$ cat config.mk
export PLATFORM = asap7
export DESIGN_NAME = trng_harvester
export DESIGN_NICKNAME = d
export VERILOG_FILES = /design/src/rtl/trng_pkg.sv /design/src/rtl/trng_vn_corrector.sv /design/src/rtl/trng_harvester.sv
export SDC_FILE = /design/constraint.sdc
export NUM_CORES = 1
export LEC_CHECK = 0
export BUFFER_PORTS_ARGS = -buffer_cell BUFx2_ASAP7_75t_R
export CAP_MARGIN = 10
export CORE_MARGIN = 1.5
export CORE_UTILIZATION = 60
export CORNER = BC
export DETAILED_ROUTE_END_ITERATION = 16
export PLACE_DENSITY_LB_ADDON = 0.3
export SETUP_SLACK_MARGIN = 5.0
export SYNTH_ARGS = -nofsm -noshare
export SYNTH_HDL_FRONTEND = slang
export SYNTH_SLANG_ARGS = --single-unit
$ cat constraint.sdc
# times in ps, capacitances in fF
create_clock -name clk -period 590 [get_ports clk]
set_clock_uncertainty 5 [all_clocks]
set_input_delay 177 -clock clk [delete_from_list [all_inputs] [get_ports clk]]
set_output_delay 177 -clock clk [all_outputs]
set_load 1 [all_outputs]
$ cat src/rtl/trng_pkg.sv
// trng_pkg: shared pair-state type and default sizing for the TRNG harvester
package trng_pkg;
  typedef enum logic {IDLE, HAVE_FIRST} pair_state_t;
  localparam int TRNG_WIDTH = 16;
  localparam int TRNG_RCT_CUTOFF = 32;
endpackage

$ cat src/rtl/trng_vn_corrector.sv
// trng_vn_corrector: von Neumann debiasing over consecutive strobed samples
module trng_vn_corrector
  import trng_pkg::*;
(
  input  logic clk,
  input  logic rst,
  input  logic en,
  input  logic sample,
  input  logic strobe,
  output logic vn_bit,
  output logic vn_valid
);
  pair_state_t state, state_d;
  logic first;
  always_ff @(posedge clk) begin
    if (rst) begin
      state <= IDLE;
      first <= 1'b0;
    end else begin
      state <= state_d;
      if (strobe && state == IDLE) first <= sample;
    end
  end
  always_comb begin
    state_d = !en ? IDLE : strobe ? (state == IDLE ? HAVE_FIRST : IDLE) : state;
    vn_bit = first;
    vn_valid = strobe && state == HAVE_FIRST && sample != first;
  end
endmodule

$ cat src/rtl/trng_harvester.sv
// trng_harvester: samples raw_bit, debiases, packs WIDTH-bit words onto valid/ready.
// Define TRNG_HEALTH_EN to build the repetition-count health test.
module trng_harvester
  import trng_pkg::*;
#(
  parameter int WIDTH = TRNG_WIDTH,
  parameter int SYNC_STAGES = 2,
  parameter int SAMPLE_DIV = 4,
  parameter int RCT_CUTOFF = TRNG_RCT_CUTOFF
) (
  input  logic             clk,
  input  logic             rst,
  input  logic             raw_bit,
  input  logic             en,
  output logic [WIDTH-1:0] rnd_data,
  output logic             rnd_valid,
  input  logic             rnd_ready,
  output logic             health_fail
);
  localparam int DW = SAMPLE_DIV > 1 ? $clog2(SAMPLE_DIV) : 1;
  localparam int CW = $clog2(WIDTH + 1);
  if (WIDTH < 2 || WIDTH > 64 || SYNC_STAGES < 2 || SAMPLE_DIV < 1 || RCT_CUTOFF < 1) begin : g_bad_param
    $error("trng_harvester: illegal parameter value");
  end
  logic [SYNC_STAGES-1:0] sync;
  logic [DW-1:0] div;
  logic [WIDTH-1:0] shreg, shreg_d;
  logic [CW-1:0] cnt;
  logic sample, strobe, vn_bit, vn_valid, xfer, full, out_free, word_done, load, hf_kill;
  assign sample = sync[SYNC_STAGES-1];
  assign strobe = en && div == DW'(SAMPLE_DIV - 1);
  assign xfer = rnd_valid && rnd_ready;
  assign full = cnt == CW'(WIDTH);
  assign out_free = !rnd_valid || xfer;
  assign shreg_d = {shreg[WIDTH-2:0], vn_bit};
  assign word_done = vn_valid && !full && cnt == CW'(WIDTH - 1);
  assign load = !hf_kill && out_free && (full || word_done);
  always_ff @(posedge clk) begin
    sync <= rst ? '0 : {sync[SYNC_STAGES-2:0], raw_bit};
    div <= (rst || !en || strobe) ? '0 : div + 1'b1;
  end
  trng_vn_corrector u_vn (
    .clk(clk), .rst(rst), .en(en), .sample(sample), .strobe(strobe),
    .vn_bit(vn_bit), .vn_valid(vn_valid)
  );
  // A full shift register holds its word until the output frees; bits arriving meanwhile are lost.
  always_ff @(posedge clk) begin
    if (rst) begin
      shreg <= '0;
      cnt <= '0;
      rnd_data <= '0;
      rnd_valid <= 1'b0;
    end else if (hf_kill) begin
      shreg <= '0;
      cnt <= '0;
      rnd_valid <= 1'b0;
    end else begin
      if (load) begin
        rnd_data <= full ? shreg : shreg_d;
        cnt <= '0;
      end else if (word_done) begin
        shreg <= shreg_d;
        cnt <= CW'(WIDTH);
      end else if (vn_valid && !full) begin
        shreg <= shreg_d;
        cnt <= cnt + 1'b1;
      end
      rnd_valid <= load || (rnd_valid && !xfer);
    end
  end
`ifdef TRNG_HEALTH_EN
  localparam int RW = $clog2(RCT_CUTOFF + 1);
  logic [RW-1:0] rct, rct_d;
  logic last, hf_set;
  assign rct_d = (rct != '0 && sample == last) ? (rct == RW'(RCT_CUTOFF) ? rct : rct + 1'b1) : RW'(1);
  assign hf_set = strobe && rct_d == RW'(RCT_CUTOFF);
  assign hf_kill = health_fail || hf_set;
  always_ff @(posedge clk) begin
    if (rst) begin
      rct <= '0;
      last <= 1'b0;
      health_fail <= 1'b0;
    end else begin
      if (strobe) begin
        rct <= rct_d;
        last <= sample;
      end
      if (hf_set) health_fail <= 1'b1;
    end
  end
`else
  assign health_fail = 1'b0;
  assign hf_kill = 1'b0;
`endif
endmodule

==> impl_results.md, run 1 <==
* Status: completed
* Setup TNS at 0 ps
* Crit Path Class: input port to flop
* M3 usage at 11.9%
* Place WS at 200 ps
* Clock Sinks at 44
* Ports at 23
* Post-cts sizing count at 0
* Cells after synthesis at 250
* Layout Utilization at 66.5%
* Post-DR vias/cell at 7.20
* FILL cells at 269
* GRT busiest layer: M2
* Post-CTS setup repair buffer count at 0
* CTS buffer count at 5
* Initial DRC Count at 99
* FP Rows at 27
* Setup ws final at 241 ps
* Max_cap viols at 0
* Endpoints failing hold at 0
* Top cell type's share of synthesized area at 37.4%
* Synth area leader: DFFHQNx1
* Worst Hold Class: flop to flop
* RSZ-0062 raised after global routing: no
* Clock transition at path regs at 29 ps
* RD Place Congestion at 0.501
* Nature of the critical path startpoint: input port
* Via Count at 2231
* Hold Buf Count CTS at 0
* Leakage Power at 20.5 nW
* Final worst path period need at 349 ps
* Antenna diodes at 0
* Final hold slack at 27.3 ps
* R2R setup slack at 243 ps
* Placed Cells at 302
* Cell area after layout at 36.4 sq um
* Pwr/cell area at 5340 nW/um^2
* Yosys warns at 1
* Placed cell area at 35.4 sq um
* Synthesized area at 34.3 sq um
* CTS tree: done
* Synth unique cells at 25
* Total gr overflow at 0
* VDD IR max at 1.65 mV
* Avg Cell Area, Syn at 0.137 sq um
* Final non-filler cell total at 310
* Seq/Total Area, Yosys at 37.4%
* Slew Viols, Final at 0
* Vias in the first global route at 2072
* Die Wd at 10.6 um
* CTS max path bufs at 2
* Drc violations at 0
* Post-route ant nets at 0
* Rel. slew slack at 28.3%
* DR pass1 iterations at 4
* Synthesis-stage register bit count at 44
* Largest net degree at the start of global routing at 36
* Period utilization at 59.1%
* Area Growth Syn to Fin at 6.08%
* Total Power at 0.194 mW
* Total Routing Usage GR at 6.12%
* First-pass GRT wire length at 919 um
* Grt M2 use at 14.5%
* Core Region at 54.7 sq um
* Syn Nets at 255
* Final setup vio count at 0
* Htree depth at 2
* Final WL at 546 um
* Worst-Skew Late Latency at 40 ps
* Share of layout cells above drive strength 1 at 24.2%
* Maximum clock rate at 2870 MHz
* Die area at 111 sq um
* Starting Density at 62.6%
* Die height at 10.6 um
* Worst setup EP type: flop
* Critical Path RT at 616 ps
* Port bufs at 21
* Synth top area cells: DFFHQNx1 37%, AOI211x1 17%, AND4x1 6.3%, OA211x2 5.8%, AND3x1 5.6%
* Post-DP HPWL at 361 um
* Nets at 260
* Clock Tree Root: BUFx2
* CP arrival at 374 ps
* Peak fanout along the critical path at 25
* Wire per inst at 1.76 um
* M4 track demand over resource at 1.78%
* Worst-margin pin slew at 229 ps
-- worst paths after layout --
path	from	end	cells past startpoint
max reg2reg	cnt[0]	shreg[3]	4
min reg2reg	sync[0]	sync[1]	1
max	en	rnd_data[15]	5
min	sync[0]	sync[1]	1
-- layout by cell type (no fill, tap or decap) --
cell / n
BUFx3: 2
OAI21x1: 4
AND4x1: 21
OR2x2: 5
OR5x1: 1
OA211x2: 17
AND2x2: 2
XOR2x2: 3
OR3x1: 4
OA21x2: 1
BUFx4f: 1
XNOR2x2: 2
NOR2x1: 20
AND3x1: 22
NAND3x1: 1
AOI211x1: 33
OR4x1: 2
INVx1: 23
AO21x1: 17
DFFHQNx1: 44
NAND3x2: 1
BUFx2: 26
BUFx12: 2
NAND2x1: 1
TIELOx1: 1
-- cell usage after synthesis --
| library cell | instances |
|---|---|
| AND2x2 | 2 |
| AND3x1 | 22 |
| AND4x1 | 21 |
| AO21x1 | 17 |
| AOI211x1 | 33 |
| BUFx12f | 1 |
| BUFx2 | 19 |
| BUFx3 | 4 |
| BUFx6f | 1 |
| DFFHQNx1 | 44 |
| INVx1 | 23 |
| NAND2x1 | 1 |
| NAND3x1 | 1 |
| NAND3x2 | 1 |
| NOR2x1 | 20 |
| OA211x2 | 17 |
| OA21x2 | 1 |
| OAI21x1 | 4 |
| OR2x2 | 5 |
| OR3x1 | 4 |
| OR4x1 | 2 |
| OR5x1 | 1 |
| TIELOx1 | 1 |
| XNOR2x2 | 2 |
| XOR2x2 | 3 |
-- cell families after synthesis --
| kind of cell | Yosys count | synth area share (%) |
|---|---|---|
| and+or+nand+nor | 80 | 22.3 |
| AOI/OAI and AO/OA | 72 | 28.6 |
| buffers and inverters | 48 | 9.19 |
| DFF | 44 | 37.4 |
| xor gates and xnor gates | 5 | 2.34 |
| other | 1 | 0.128 |
-- worst max-delay path, cell delays in order --
cell and delay [ps]:
BUFx2 16, INVx1 9, OR4x1 71, OAI21x1 69, AO21x1 20
-- registers in the layout, summed over array words and instances (netlist names) --
signal       count
rnd_valid        1
div              2
sync             2
u_vn.state       1
rnd_data        16
cnt              5
u_vn.vn_bit      1
shreg           16
-- where the power goes --
group	total (mW)	switching (mW)	internal (mW)	leakage (nW)
sequential	0.113	0.000517	0.112	7.25
combinational	0.00616	0.00438	0.00177	12.5
clock	0.0752	0.0367	0.0385	0.761
-- routing by layer --
layer	up-vias	wire length, um
M1	907	-
M2	1205	233
M3	101	266
M4	18	38
M5	0	8
M6	0	0
M7	-	0
-- area by class of cell --
class                      count  area, sq um  share of cell area, %
multi-input combinational    157         18.3                   50.2
timing repair buffer          23         1.71                   4.69
tap                           54         1.57                   4.33
clock buffer                   8        0.948                   2.61
inverter                      23         1.01                   2.77
sequential                    44         12.8                   35.3
tie                            1       0.0437                  0.120
No activity file was read; power rests on OpenSTA's default activity.
==> run 2: changes to the inputs <==
--- a/config.mk
+++ b/config.mk
@@ -8,7 +8,7 @@
 export BUFFER_PORTS_ARGS = -buffer_cell BUFx2_ASAP7_75t_R
 export CAP_MARGIN = 10
 export CORE_MARGIN = 1.5
-export CORE_UTILIZATION = 60
+export CORE_UTILIZATION = 54
 export CORNER = BC
 export DETAILED_ROUTE_END_ITERATION = 16
 export PLACE_DENSITY_LB_ADDON = 0.3
==> constraint.sdc (replaced) <==
# times in ps, capacitances in fF
create_clock -name clk -period 290 [get_ports clk]
set_clock_uncertainty 5 [all_clocks]
set_input_delay 87 -clock clk [delete_from_list [all_inputs] [get_ports clk]]
set_output_delay 87 -clock clk [all_outputs]
set_load 1 [all_outputs]
==> run 2 against run 1 <==
Effect of this change:
- first-iteration DRC count decreased by 34%
- clock-buffer cell count down 1
- non-clock buffer count up 8
- die area is 7.9% higher
- sequential power is 100% higher
- utilization down 7.0 points
- cell count increased by 3.5%
- worst setup slack worse by 190 ps
- global-route usage fell by 0.37 points
- critical path depth unchanged
- critical endpoint is now rnd_data[14]
- largest power group unchanged
==> impl_results.md, run 2 (same netlist as run 1, synthesis figures left out) <==
* Wire per inst at 1.73 um (-1.7%)
* CTS buffer count at 5 (unchanged)
* Worst setup EP type: flop
* Ports at 23 (unchanged)
* Register area at 12.8 sq um (unchanged)
* Leakage Power at 21.4 nW (+4.4%)
* Total gr overflow at 0 (unchanged)
* Clock Sinks at 44 (unchanged)
* Post-CTS setup repair buffer count at 0 (unchanged)
* Drc violations at 0 (unchanged)
* Post-DR vias/cell at 7.09 (-1.5%)
* Die Wd at 11.0 um (+3.9%)
* Final WL at 556 um (+1.8%)
* Die height at 11.0 um (+3.9%)
* Total Power at 0.365 mW (+88%)
* Cell area after layout at 37.0 sq um (+1.6%)
* Port bufs at 21 (unchanged)
* Nets at 268 (+3.1%)
* Regs by FF count: rnd_data: 16 flops, shreg: 16 flops, cnt: 5 flops
* Clock Tree Root: BUFx2
* Placed cell area at 36.3 sq um (+2.5%)
* CP peak stage delay at 52 ps (-19 ps)
* Htree depth at 2 (unchanged)
* CP arrival at 272 ps (-102 ps)
* Maximum clock rate at 4190 MHz
* Largest net degree at the start of global routing at 27 (-25%)
* FP Rows at 29 (+7.4%)
* Post-cts sizing count at 0 (unchanged)
* CTS tree: done
* Starting Density at 55.1% (-7.5 points)
* DR pass1 iterations at 3 (-1)
* Share of layout cells above drive strength 1 at 26.2% (+2.0 points)
* Period utilization at 82.4%
* Area Growth Syn to Fin at 7.83%
* RSZ-0062 raised after global routing: no
* Max_cap viols at 0 (unchanged)
* Die area at 120 sq um (+7.9%)
* FILL cells at 316 (+17%)
* Most common cell after layout, fill and taps aside: DFFHQNx1
* Final non-filler cell total at 321 (+3.5%)
* Post-route ant nets at 0 (unchanged)
* Clock transition at path regs at 27 ps (-2 ps)
* Worst path slowest cell: DFFHQNx1
* Crit path cell chain: AND4x1, BUFx3, NAND3x1, OAI21x1, AO21x1
* Slew Viols, Final at 0 (unchanged)
* Peak fanout along the critical path at 18 (-28%)
* Worst-margin pin slew at 107 ps (-123 ps)
* Final setup vio count at 0 (unchanged)
* Post-DP HPWL at 380 um (+5.2%)
* VDD IR max at 3.44 mV (+110%)
* Crit Path Class: flop to flop
* Setup TNS at 0 ps (unchanged)
* Multi-input logic area at 18.3 sq um (unchanged)
* RD Place Congestion at 0.513 (+2.5%)
* Worst-Skew Late Latency at 40 ps (about the same)
* First-pass GRT wire length at 959 um (+4.4%)
* Pwr/cell area at 9880 nW/um^2 (+85%)
* Hold Buf Count CTS at 0 (unchanged)
* Critical Path RT at 324 ps (-292 ps)
* Initial DRC Count at 65 (-34%)
* Most frequent cells in the layout: 44 x DFFHQNx1, 33 x AOI211x1, 27 x BUFx2, 23 x INVx1, 22 x AND3x1
* Via Count at 2275 (+2.0%)
* Status: completed
* Nature of the critical path startpoint: flop
* Endpoints failing hold at 0 (unchanged)
* Antenna diodes at 0 (unchanged)
* Placed Cells at 314 (+4.0%)
* CTS max path bufs at 2 (unchanged)
* Core Region at 62.2 sq um (+14%)
* Final hold slack at 29.4 ps (+2.13 ps)
* Rel. slew slack at 66.6% (+38 points)
* Worst Hold Class: flop to flop
* Total Routing Usage GR at 5.75% (-0.37 points)
* Final worst path period need at 239 ps
* Vias in the first global route at 2106 (+1.6%)
-- run 2: final timing paths --
kind | startpoint | to | slack [ps] | cells after the start
min reg2reg | sync[0] | sync[1] | 29 | 1
max | cnt[2] | rnd_data[14] | 51 | 5
max reg2reg | cnt[2] | rnd_data[14] | 51 | 5
min | sync[0] | sync[1] | 29 | 1
-- run 2: layout make-up --
| cell class | instances | share of cell area, % |
|---|---|---|
| multi-input cells | 157 | 49.4 |
| flip-flops and latches | 44 | 34.7 |
| repair buffers | 31 | 6.67 |
| well taps | 58 | 4.58 |
| inverters | 23 | 2.72 |
| clock buffers | 7 | 1.81 |
| tie cells | 1 | 0.118 |
-- run 2: stage by stage --
step | util [%] | setup WS, ps
5_1_grt | 59.5 | 40.1
6_report | 59.5 | 51.2
4_1_cts | 59.5 | 53.5
3_5_place_dp | 58.4 | 34.2
2_1_floorplan | - | 76.6
3_3_place_gp | 58.4 | 36.3
-- run 2: report_power, final --
| part | total [mW] | switching (mW) | internal (mW) |
|---|---|---|---|
| Combinational | 0.0135 | 0.00915 | 0.00431 |
| Clock | 0.123 | 0.0714 | 0.0511 |
| Sequential | 0.229 | 0.00103 | 0.228 |
-- run 2: critical path, delay by kind of cell (launching register included) --
kind                   cells  cell delay, ps
and+or+nand+nor            2              72
AOI/OAI and AO/OA          2              79
buffers and inverters      1              24
DFF                        1              52
-- run 2: routing by layer --
| layer | vias to the layer above | global-route usage (%) | part of all wire, % | wire, um |
|---|---|---|---|---|
| M6 | 0 | 0 | 0 | 0 |
| M4 | 11 | 1.32 | 7.0 | 39 |
| M7 | - | 0 | 0 | 0 |
| M5 | 0 | 1.64 | 2.3 | 13 |
| M3 | 113 | 10.9 | 47 | 261 |
| M1 | 922 | - | - | - |
| M2 | 1229 | 14.0 | 43 | 241 |
